<file path="config.mk">
export PLATFORM = asap7
export DESIGN_NAME = ips_filter
export DESIGN_NICKNAME = d
export VERILOG_FILES = /design/src/rtl/ips_filter_pkg.sv /design/src/rtl/ips_debounce.sv /design/src/rtl/ips_filter.sv
export SDC_FILE = /design/constraint.sdc
export NUM_CORES = 1
export LEC_CHECK = 0
export ABC_AREA = 1
export BUFFER_PORTS_ARGS = -buffer_cell BUFx2_ASAP7_75t_R
export CAP_MARGIN = 20
export CORE_UTILIZATION = 55
export CORNER = BC
export DETAILED_ROUTE_END_ITERATION = 8
export HOLD_SLACK_MARGIN = 3.0
export PLACE_DENSITY = 0.74
export RECOVER_POWER = 50
export SLEW_MARGIN = 15
export SYNTH_ARGS = -nofsm -noshare
export SYNTH_HDL_FRONTEND = slang
export SYNTH_SLANG_ARGS = --single-unit
</file>
<file path="constraint.sdc">
# times in ps, capacitances in fF
create_clock -name CLK -period 280 [get_ports CLK]
set_input_delay 28 -clock CLK [delete_from_list [all_inputs] [get_ports CLK]]
set_output_delay 28 -clock CLK [all_outputs]
set_load 10 [all_outputs]
</file>
<file path="src/rtl/ips_filter_pkg.sv">
// ips_filter_pkg: shared drive constants for IPS sensor conditioning
package ips_filter_pkg;
  localparam int ACLK_HZ = 50_000_000;
  localparam int SYNC_STAGES_DEF = 2;
  // 20 us of stable input before a sensor level is accepted
  localparam int DEBOUNCE_CYCLES_DEF = ACLK_HZ / 50_000;
  // 1 ms with no sensor on the line before it is declared lost
  localparam int LOST_CYCLES_DEF = ACLK_HZ / 1_000;
  localparam int SENS_L = 2;
  localparam int SENS_C = 1;
  localparam int SENS_R = 0;
  typedef logic [2:0] sens_t;
endpackage

</file>
<file path="src/rtl/ips_debounce.sv">
// ips_debounce: single-channel synchroniser plus stable-count debouncer
module ips_debounce #(
  parameter int SYNC_STAGES = 2,
  parameter int DEBOUNCE_CYCLES = 1000
) (
  input  logic clk,
  input  logic rstn,
  input  logic raw,
  output logic out,
  output logic flip
);
  localparam int CW = $clog2(DEBOUNCE_CYCLES + 1);
  localparam logic [CW-1:0] LAST = CW'(DEBOUNCE_CYCLES - 1);
  logic [SYNC_STAGES-1:0] sync;
  logic [CW-1:0] cnt;
  logic s;
  assign s = sync[SYNC_STAGES-1];
  assign flip = (s != out) && (cnt == LAST);
  // shift raw input through the synchroniser chain
  always_ff @(posedge clk) begin
    if (!rstn) sync <= '0;
    else sync <= {sync[SYNC_STAGES-2:0], raw};
  end
  // count consecutive disagreeing cycles; any agreement restarts qualification
  always_ff @(posedge clk) begin
    if (!rstn) begin
      cnt <= '0;
      out <= 1'b0;
    end else if (s == out) begin
      cnt <= '0;
    end else if (cnt == LAST) begin
      out <= s;
      cnt <= '0;
    end else begin
      cnt <= cnt + 1'b1;
    end
  end
endmodule

</file>
<file path="src/rtl/ips_filter.sv">
// ips_filter: debounced L/C/R sensor levels with change pulse and line-lost flag
module ips_filter
  import ips_filter_pkg::*;
#(
  parameter int SYNC_STAGES = SYNC_STAGES_DEF,
  parameter int DEBOUNCE_CYCLES = DEBOUNCE_CYCLES_DEF,
  parameter int LOST_CYCLES = LOST_CYCLES_DEF
) (
  input  logic CLK,
  input  logic RSTn,
  input  logic IPS_L,
  input  logic IPS_C,
  input  logic IPS_R,
  output logic L,
  output logic C,
  output logic R,
  output logic Change,
  output logic Lost
);
  localparam int LW = $clog2(LOST_CYCLES + 1);
  localparam logic [LW-1:0] LMAX = LW'(LOST_CYCLES);
  sens_t raw, lvl, flip;
  logic [LW-1:0] lcnt;
  assign raw[SENS_L] = IPS_L;
  assign raw[SENS_C] = IPS_C;
  assign raw[SENS_R] = IPS_R;
  for (genvar g = 0; g < 3; g++) begin : g_ch
    ips_debounce #(
      .SYNC_STAGES(SYNC_STAGES),
      .DEBOUNCE_CYCLES(DEBOUNCE_CYCLES)
    ) u_deb (
      .clk(CLK),
      .rstn(RSTn),
      .raw(raw[g]),
      .out(lvl[g]),
      .flip(flip[g])
    );
  end
  assign L = lvl[SENS_L];
  assign C = lvl[SENS_C];
  assign R = lvl[SENS_R];
  // pulse on any flip; time how long every sensor has been off the line, saturating
  always_ff @(posedge CLK) begin
    if (!RSTn) begin
      lcnt <= '0;
      Change <= 1'b0;
      Lost <= 1'b0;
    end else begin
      Change <= |flip;
      if (|lvl) begin
        lcnt <= '0;
        Lost <= 1'b0;
      end else if (lcnt < LMAX) begin
        lcnt <= lcnt + 1'b1;
        Lost <= (lcnt + 1'b1 == LMAX);
      end
    end
  end
endmodule

</file>
==> results.cfg, run 1 <==
[critical_path]
cp.arrival_ps = 235
crit_buf_inv = 0
slowest_delay_ps = 59
start_kind = flip-flop
reg2reg_depth = 8
crit_chain = NOR2x2 > NAND2x1 > NOR2x1 > AND2x4 > XOR2x2 > NOR3x1 > NAND2x1 > AOI21x1
cpMostUsedCell = NAND2x1
crit_type = reg2reg
critPathTopFamily = simple AND/OR/NAND/NOR gates
critical_path_peak_fanout = 5
cp-end-kind = flip-flop
cp.required_ps = 314
crit_cells = 8
cp_slowest_cell = DFFHQNx1

[sta]
hold_violations = 0
tightest_slew_ps = 64.2
setup_tns_ps = 0
setup_viol = 0
slew_violations = 0
whs_ps = 15.6
fin_crit_ps = 202
period_share = 0.720
skew_ps = 3.99
relSlewSlack = 0.799
max_freq_mhz = 4960
rsz0062_at_grt = no

[layout]
layout.nets = 380
drive_gt1_frac = 0.253
final_cells = 444
diodes = 0
area_growth_pct = 9.01
final_area_um2 = 47.3

[cts]
clkTransAtPathRegs_ps = 24
clk-insertion-delay-late_ps = 45
cts_tree = done
cts_root_buf = BUFx2
numCtsBuffers = 9
numClockSinks = 57
htreeDepth = 3
cts-resized-gates = 0
clockBufferDepth = 2

[floorplanning]
ios = 10
die_area_um2 = 118
rows = 32
initial_utilization = 0.570
die_h_um = 10.9
core-area_um2 = 76.0
dieWidth_um = 10.9

[power]
pwr_density_cell_mw_per_mm2 = 12000
peakVddDrop_mv = 3.78
clkPwrFrac = 0.416
p_leak_uw = 0.0280
power_frac_seq = 0.548
switching_share = 0.241
power_frac_comb = 0.036
power_switching_uw = 137
internal-power_uw = 431
power_uw = 568

[detailed_routing]
route.detailed.drc = 0
drt-total-wl_um = 622
wl_per_cell_um = 1.40
dr.pass1.iters = 3
ant_nets = 0
drtIter0Drc = 33
vias = 2655
via_per_inst = 5.98

[run]
maxCapViolations = 0

[worst_hold_path]
whs_path_depth = 4
hold_class = in2reg

[yosys]
syn-num-nets = 357
synth_common_cells = DFFHQNx1 (57), INVx1 (57), NOR2x1 (42)
syn_inst = 352
synth_area_leaders = DFFHQNx1 (38%), NOR2x1 (8.5%), NAND2x1 (7.5%)
yosysTopAreaCell = DFFHQNx1
ys_ff_latch = 57
synth.cell_area_um2 = 43.4
synthFlopType = DFFHQNx1
async_reset_ff_frac = 0
synth_top_area_share = 0.383
yosysWarnings = 1
synth_cell_types = 30
yosysSeqAreaShare = 0.383
syn_avg_cell_area_um2 = 0.123

[global_routing]
first_global_vias = 2651
track_usage = 0.0715
grt_pass1_wl_um = 1120
grt_max_degree = 12
grt_overflow_total = 0

[place]
place_congestion = 0.550
dp.cells = 421
hpwl_um = 465
portBuffers = 9
dpl_cell_area_um2 = 45.4

[outcome]
outcome = complete, no violations
## sequential cells by signal, indices dropped and copies added (netlist names)
signal	count
g_ch.u_deb.cnt	30
g_ch.u_deb.out	3
Lost	1
lcnt	16
g_ch.u_deb.sync	6
Change	1
## layout make-up
cell class              count  area, um^2
clock inverters             3       0.248
inverters                  62        2.77
clock buffers              13        1.36
flip-flops and latches     57        16.6
well taps                  64        1.87
fillers                   402        28.8
repair buffers             17        1.25
multi-input cells         228        23.2
## final timing paths
path | slack (ps) | from | endpoint
setup / recovery | 78 | lcnt[0] | Lost
hold / removal | 16 | IPS_L | g_ch[2].u_deb.sync[0]
setup reg to reg | 78 | lcnt[0] | Lost
hold reg to reg | 34 | g_ch[0].u_deb.sync[0] | g_ch[0].u_deb.sync[1]
## layer usage
layer | part of all wire | routed length [um] | vias up | global-route usage
M4 | 0.045 | 28 | 14 | 0.0237
M6 | 0 | 0 | 0 | 0
M7 | 0 | 0 | - | 0
M2 | 0.44 | 271 | 1423 | 0.159
M3 | 0.50 | 309 | 57 | 0.142
M1 | - | - | 1161 | -
M5 | 0.019 | 12 | 0 | 0.0236
## cells in the final DEF (no fill, tap or decap), drive strengths merged, types with 4 or more instances in the layout
master  count
AND2       18
AND3       29
AND4        4
AO21       17
AOI21      16
BUF        30
DFFHQN     57
INV        65
NAND2      43
NOR2       53
OA21       16
OAI21       7
OR4         4
XOR2        7
## tightest hold or removal path, cell delays in order
cell and delay, ps:
BUFx2 10, BUFx2 12, BUFx2 12, AND2x2 12
## metrics by stage
| step | util | worst slack [ps] |
|---|---|---|
| 5_1_grt | 0.622 | 69.1 |
| 4_1_cts | 0.623 | 84.8 |
| 3_5_place_dp | 0.597 | 82.4 |
| 2_1_floorplan | - | 91.6 |
| 3_3_place_gp | 0.597 | 83.4 |
| 6_report | 0.622 | 78.4 |
## power groups by stage
stage / clock network [uW] / registers [uW] / logic [uW]
finish: 236 / 311 / 20.3
global route: 249 / 312 / 21.3
CTS: 238 / 312 / 20.1
detailed placement: 0 / 324 / 18.6
global placement: 0 / 324 / 18.4
floorplan: 0 / 324 / 16.4
## repair_timing
| action | in CTS | in global routing |
|---|---|---|
| endpoints found under the hold margin | 3 | 2 |
| hold buffers | 5 | 2 |
| setup buffers | 0 | 0 |
## logic make-up (layout without fill, tap and decap cells)
group,count (synthesis),count (layout),synth area share
AOI/OAI and AO/OA,62,62,0.154
xor gates and xnor gates,7,7,0.0259
buffers and inverters,67,95,0.0770
DFF,57,57,0.383
and+or+nand+nor,159,159,0.360
Note: power is estimated with default switching activity, not from simulation.
==> run 2: changes to the inputs <==
--- a/config.mk
+++ b/config.mk
@@ -5,14 +5,14 @@
 export SDC_FILE = /design/constraint.sdc
 export NUM_CORES = 1
 export LEC_CHECK = 0
-export ABC_AREA = 1
+export ABC_AREA = 0
 export BUFFER_PORTS_ARGS = -buffer_cell BUFx2_ASAP7_75t_R
 export CAP_MARGIN = 20
 export CORE_UTILIZATION = 55
 export CORNER = BC
 export DETAILED_ROUTE_END_ITERATION = 8
 export HOLD_SLACK_MARGIN = 3.0
-export PLACE_DENSITY = 0.74
+export PLACE_DENSITY = 0.77
 export RECOVER_POWER = 50
 export SLEW_MARGIN = 15
 export SYNTH_ARGS = -nofsm -noshare
==> constraint.sdc (replaced) <==
# times in ps, capacitances in fF
create_clock -name CLK -period 163 [get_ports CLK]
set_input_delay 16.3 -clock CLK [delete_from_list [all_inputs] [get_ports CLK]]
set_output_delay 16.3 -clock CLK [all_outputs]
set_load 10 [all_outputs]
==> run 2 against run 1 <==
Effect of this change:
- the flow now finishes with violations (negative setup slack)
- sequential power up 71%
- global-route usage up 0.96 points
- largest cell class unchanged
- hold slack worse by 0.41 ps
- first-iteration DRC count up 39%
- sequential share of layout area down 0.45 points
- highest routed layer unchanged
==> results.cfg, run 2 <==
[place]
hpwl_um = 428
dp.cells = 389
place_congestion = 0.533
portBuffers = 9

[floorplanning]
initial_utilization = 0.558
ios = 10
die_h_um = 10.2
dieWidth_um = 10.2
die_area_um2 = 104
rows = 30
core-area_um2 = 66.0

[power]
clkPwrFrac = 0.430
peakVddDrop_mv = 6.70
power_frac_comb = 0.040
power_frac_seq = 0.530
switching_share = 0.211
p_leak_uw = 0.0361
pwr_density_cell_mw_per_mm2 = 20900
power_switching_uw = 211
internal-power_uw = 791

[yosys]
syn_inst = 272
syn_avg_cell_area_um2 = 0.136
syn-num-nets = 277
synth_area_leaders = DFFHQNx1 (45%), AND3x1 (8.5%), NAND2x1 (5.5%)
synth_comb_area_leader = simple AND/OR/NAND/NOR gates
synth_top_area_share = 0.451
yosysSeqAreaShare = 0.451
synth_cell_types = 25
synthFlopType = DFFHQNx1
synth_common_cells = DFFHQNx1 (57), AND3x1 (36), INVx1 (27)
synth_xor_xnor_area_share = 0.0783
synth.cell_area_um2 = 36.9
synth_compound_area_frac = 0.0922
synth-simple-area-share = 0.339
ys_ff_latch = 57
async_reset_ff_frac = 0
yosysWarnings = 1
synthAdderAreaFrac = 0
synth_most_common_cell = DFFHQNx1
yosysTopAreaCell = DFFHQNx1

[global_routing]
grt_max_degree = 15
track_usage = 0.0811
first_global_vias = 2603
grt_pass1_wl_um = 1070
grt_overflow_total = 0

[sta]
hold_violations = 0
setup_viol = 42
slew_violations = 0
relSlewSlack = 0.869
timing.final.ws_setup_ps = -22.1
rsz0062_at_grt = yes
skew_ps = 3.92
tightest_slew_ps = 41.9
max_freq_mhz = 5400
period_share = 1.14
setup_tns_ps = -339
fin_crit_ps = 185

[layout]
top_register = g_ch.u_deb.cnt
fillers = 322
largest_reg_flops = 30
final_cells = 432
layout.nets = 372
final_common_cell = BUFx3
area_growth_pct = 30.1
final_cell_mix = BUFx3 (65), DFFHQNx1 (56), AND3x1 (36)
diodes = 0
top_regs = g_ch.u_deb.cnt x30, lcnt x16, g_ch.u_deb.sync x6
drive_gt1_frac = 0.462

[worst_hold_path]
min_delay_worst_endpoint = g_ch[2].u_deb.out
whs_path_depth = 4
hold_start = RSTn
hold_class = in2reg

[detailed_routing]
vias = 2625
wl_m2_um = 241
dr.pass1.iters = 3
ant_nets = 0
route.m4.wl_um = 32
via_per_inst = 6.08
drtIter0Drc = 46
wl_m3_um = 340
wl_per_cell_um = 1.46
drt-total-wl_um = 629
top_layer = M5
route.detailed.drc = 0

[outcome]
violations = negative setup slack
outcome = finished with violations

[cts]
numCtsBuffers = 9
clkTransAtPathRegs_ps = 22
clk-insertion-delay-late_ps = 44
numClockSinks = 57
cts_root_buf = BUFx2
cts_tree = done
htreeDepth = 3
clockBufferDepth = 2

[critical_path]
rrSetupSlack_ps = -22
crit_type = reg2reg
reg2reg_depth = 6
cp-end-kind = flip-flop
cp.arrival_ps = 222
cp.required_ps = 200
reg2reg_to = Lost
r2r_start = lcnt[6]
critical_path_peak_fanout = 3
start_kind = flip-flop

[run]
maxCapViolations = 0
## run 2: what timing repair did
item,CTS,global route
pin swaps,20,15
setup buffers,13,3
setup endpoints to repair,41,46
hold buffers,11,0
gates resized for setup,8,1
hold endpoints to repair,5,0
## run 2: logic make-up after synthesis
group           count (synthesis)
compound gates                 29
xor+xnor                       18
buf+inv                        30
flops                          57
simple gates                  138
## run 2: area by class of cell
cell class | instances | area [um^2] | share of cell area
multi-input cells | 185 | 19.2 | 0.401
repair buffers | 87 | 7.36 | 0.154
well taps | 60 | 1.75 | 0.0365
flip-flops and latches | 57 | 16.6 | 0.347
inverters | 27 | 1.21 | 0.0252
clock buffers | 16 | 1.74 | 0.0362
## run 2: power groups by stage
| stage | registers [uW] | logic [uW] | clock network, uW |
|---|---|---|---|
| 3_5_place_dp | 553 | 33.3 | 0 |
| 6_report | 532 | 39.7 | 431 |
| 5_1_grt | 532 | 41.3 | 452 |
| 4_1_cts | 532 | 39.6 | 432 |
| 3_3_place_gp | 553 | 32.8 | 0 |
| 2_1_floorplan | 554 | 22.8 | 0 |
## run 2: worst max path at each step
stage                     startpoint  slack, ps  endpoint
after floorplan              lcnt[0]        -46  lcnt[13]
after global placement       lcnt[2]        -27  lcnt[13]
after detailed placement     lcnt[3]        -29  lcnt[13]
after CTS                    lcnt[0]        -21      Lost
after global routing         lcnt[6]        -25      Lost
final                        lcnt[6]        -22      Lost
## run 2: worst max-delay path: stages (launching register included)
cell and delay (ps):
DFFHQNx1 40, OR4x1 31, BUFx3 16, OR4x1 28
XOR2x2 26, OA211x2 20, AO31x2 15
## run 2: per-stage QoR
stage | utilization | worst slack (ps) | hold WS (ps) | area, um^2 | power (uW)
6_report | 0.726 | -22.1 | 15.2 | 47.9 | 1000
5_1_grt | 0.726 | -25.0 | 13.6 | 47.9 | 1020
4_1_cts | 0.721 | -21.1 | 13.8 | 47.6 | 1000
3_5_place_dp | 0.660 | -28.7 | 30.3 | 43.6 | 586
3_3_place_gp | 0.660 | -27.3 | 30.0 | 43.6 | 586
2_1_floorplan | - | -45.6 | 18.5 | 37.0 | 577
## run 2: layer usage
metal / vias up / track usage
M1: 1119 / -
M2: 1411 / 0.160
M3: 78 / 0.178
M4: 17 / 0.0246
M5: 0 / 0.0294
M6: 0 / 0
M7: - / 0
==> run 3: changes to the inputs <==
--- a/config.mk
+++ b/config.mk
@@ -12,7 +12,7 @@
 export CORNER = BC
 export DETAILED_ROUTE_END_ITERATION = 8
 export HOLD_SLACK_MARGIN = 3.0
-export PLACE_DENSITY = 0.77
+export PLACE_DENSITY = 0.74
 export RECOVER_POWER = 50
 export SLEW_MARGIN = 15
 export SYNTH_ARGS = -nofsm -noshare
==> constraint.sdc (replaced) <==
# times in ps, capacitances in fF
create_clock -name CLK -period 205 [get_ports CLK]
set_input_delay 20.5 -clock CLK [delete_from_list [all_inputs] [get_ports CLK]]
set_output_delay 20.5 -clock CLK [all_outputs]
set_load 10 [all_outputs]
==> run 3 against run 2 <==
Effect of this change:
- the flow now finishes without violations
- sequential share of layout area up 4.1 points
- total power down 29%
- first-iteration DRC count down 43%
- cell area is 11% lower
- worst setup slack better by 33 ps
- fmax down 4.5%
- non-clock buffer count shrank 46
- via count decreased by 11%
- utilization fell by 7.7 points
- critical path type unchanged
- critical endpoint is now g_ch[1].u_deb.cnt[9]
- largest cell class unchanged
- highest routed layer unchanged
==> results.cfg, run 3 (synthesis results as in run 2) <==
[detailed_routing]
drt-total-wl_um = 511
wl_m3_um = 254
via_per_inst = 6.07
wl_per_cell_um = 1.33
ant_nets = 0
route.m4.wl_um = 27
wl_m2_um = 218
dr.pass1.iters = 3
vias = 2338
route.detailed.drc = 0
drtIter0Drc = 26

[floorplanning]
core-area_um2 = 66.0
dieWidth_um = 10.2
initial_utilization = 0.558
die_area_um2 = 104
ios = 10
die_h_um = 10.2
rows = 30

[global_routing]
grt_max_degree = 10
first_global_vias = 2250
track_usage = 0.0681
grt_pass1_wl_um = 886
grt_overflow_total = 0

[place]
hpwl_um = 380
portBuffers = 9
post-place-ws_ps = 12.4
place_congestion = 0.540

[critical_path]
crit_buf_inv = 0
crit_type = reg2reg
critical_path_peak_fanout = 7
critPathTopFamily = simple AND/OR/NAND/NOR gates
start_kind = flip-flop
cp_slowest_cell = DFFHQNx1
cp-end-kind = flip-flop
slowest_delay_ps = 48
crit_chain = OR3x1 > OR4x1 > OR4x1 > AND2x2 > AND2x2
cp.arrival_ps = 235
cp.required_ps = 246

[power]
pwr_density_cell_mw_per_mm2 = 16500
internal-power_uw = 540
power_switching_uw = 167
power_frac_seq = 0.598
peakVddDrop_mv = 3.31
clkPwrFrac = 0.361
power_frac_comb = 0.041
p_leak_uw = 0.0278
switching_share = 0.236

[layout]
layout.nets = 326
final_cell_mix = DFFHQNx1 (57), AND3x1 (36), BUFx2 (33)
diodes = 0
top_regs = g_ch.u_deb.cnt x30, lcnt x16, g_ch.u_deb.sync x6
drive_gt1_frac = 0.363
area_growth_pct = 16.2
final_common_cell = DFFHQNx1
top_register = g_ch.u_deb.cnt
largest_reg_flops = 30

[sta]
whs_ps = 6.85
rsz0062_at_grt = no
relSlewSlack = 0.828
tightest_slew_ps = 55.0
max_freq_mhz = 5160
setup_viol = 0
period_share = 0.946
timing.final.ws_setup_ps = 11.1
slew_violations = 0
hold_violations = 0
fin_crit_ps = 194
skew_ps = 4.13

[cts]
clockBufferDepth = 2
cts_root_buf = BUFx2
cts_hold_buffers = 10
htreeDepth = 3
numCtsBuffers = 9
clkTransAtPathRegs_ps = 21
clk-insertion-delay-late_ps = 44
cts_tree = done
numClockSinks = 57
cts-resized-gates = 0
post-cts-setup-buffers = 0

[worst_hold_path]
hold_class = in2reg

[run]
maxCapViolations = 0

[outcome]
outcome = complete, no violations
-- run 3: cell count changes in the layout (fill, tap and decap cells not counted), sizes merged --
cell / previous run / this run
BUF: 103 / 54
INV: 27 / 29
-- run 3: layout make-up --
cell class              instances  area [um^2]
repair buffers                 41         3.25
clock inverters                 2        0.146
clock buffers                  13         1.08
flip-flops and latches         57         16.6
fillers                       334         23.2
multi-input cells             185         18.8
inverters                      27         1.18
well taps                      60         1.75
-- run 3: stage by stage --
step | cell area, um^2 | utilization | std cells | power (uW) | setup TNS (ps)
floorplan | 36.9 | - | 272 | 459 | -3.65
CTS | 42.9 | 0.649 | 385 | 708 | 0
detailed placement | 40.9 | 0.620 | 360 | 465 | 0
global route | 42.8 | 0.648 | 385 | 724 | 0
global placement | 40.9 | 0.620 | 360 | 465 | 0
finish | 42.8 | 0.648 | 385 | 707 | 0
-- run 3: routing by layer --
metal  vias up  part of all wire  global-route usage
M1        1026                 -                   -
M2        1246              0.43               0.145
M3          52              0.50               0.133
M4          14             0.053              0.0315
M5           0             0.020              0.0243
M6           0                 0                   0
M7           -                 0                   0
-- run 3: path summary, 6_finish.rpt --
kind                         start                    end  slack [ps]  depth (start not counted)
max           g_ch[1].u_deb.cnt[1]   g_ch[1].u_deb.cnt[9]          11                          5
min                           RSTn      g_ch[2].u_deb.out           7                          3
max reg2reg   g_ch[1].u_deb.cnt[1]   g_ch[1].u_deb.cnt[9]          11                          5
min reg2reg  g_ch[1].u_deb.sync[0]  g_ch[1].u_deb.sync[1]          31                          1
-- run 3: worst register-to-register path: stages (launching register included) --
cell and delay, ps:
DFFHQNx1 48, OR3x1 30, OR4x1 28, OR4x1 39
AND2x2 27, AND2x2 19
-- run 3: power by group through the flow --
stage | logic, uW | registers (uW) | clock network, uW
finish | 29.3 | 423 | 255
global route | 30.7 | 423 | 271
CTS | 29.3 | 423 | 256
detailed placement | 25.2 | 440 | 0
global placement | 25.2 | 440 | 0
floorplan | 18.0 | 441 | 0
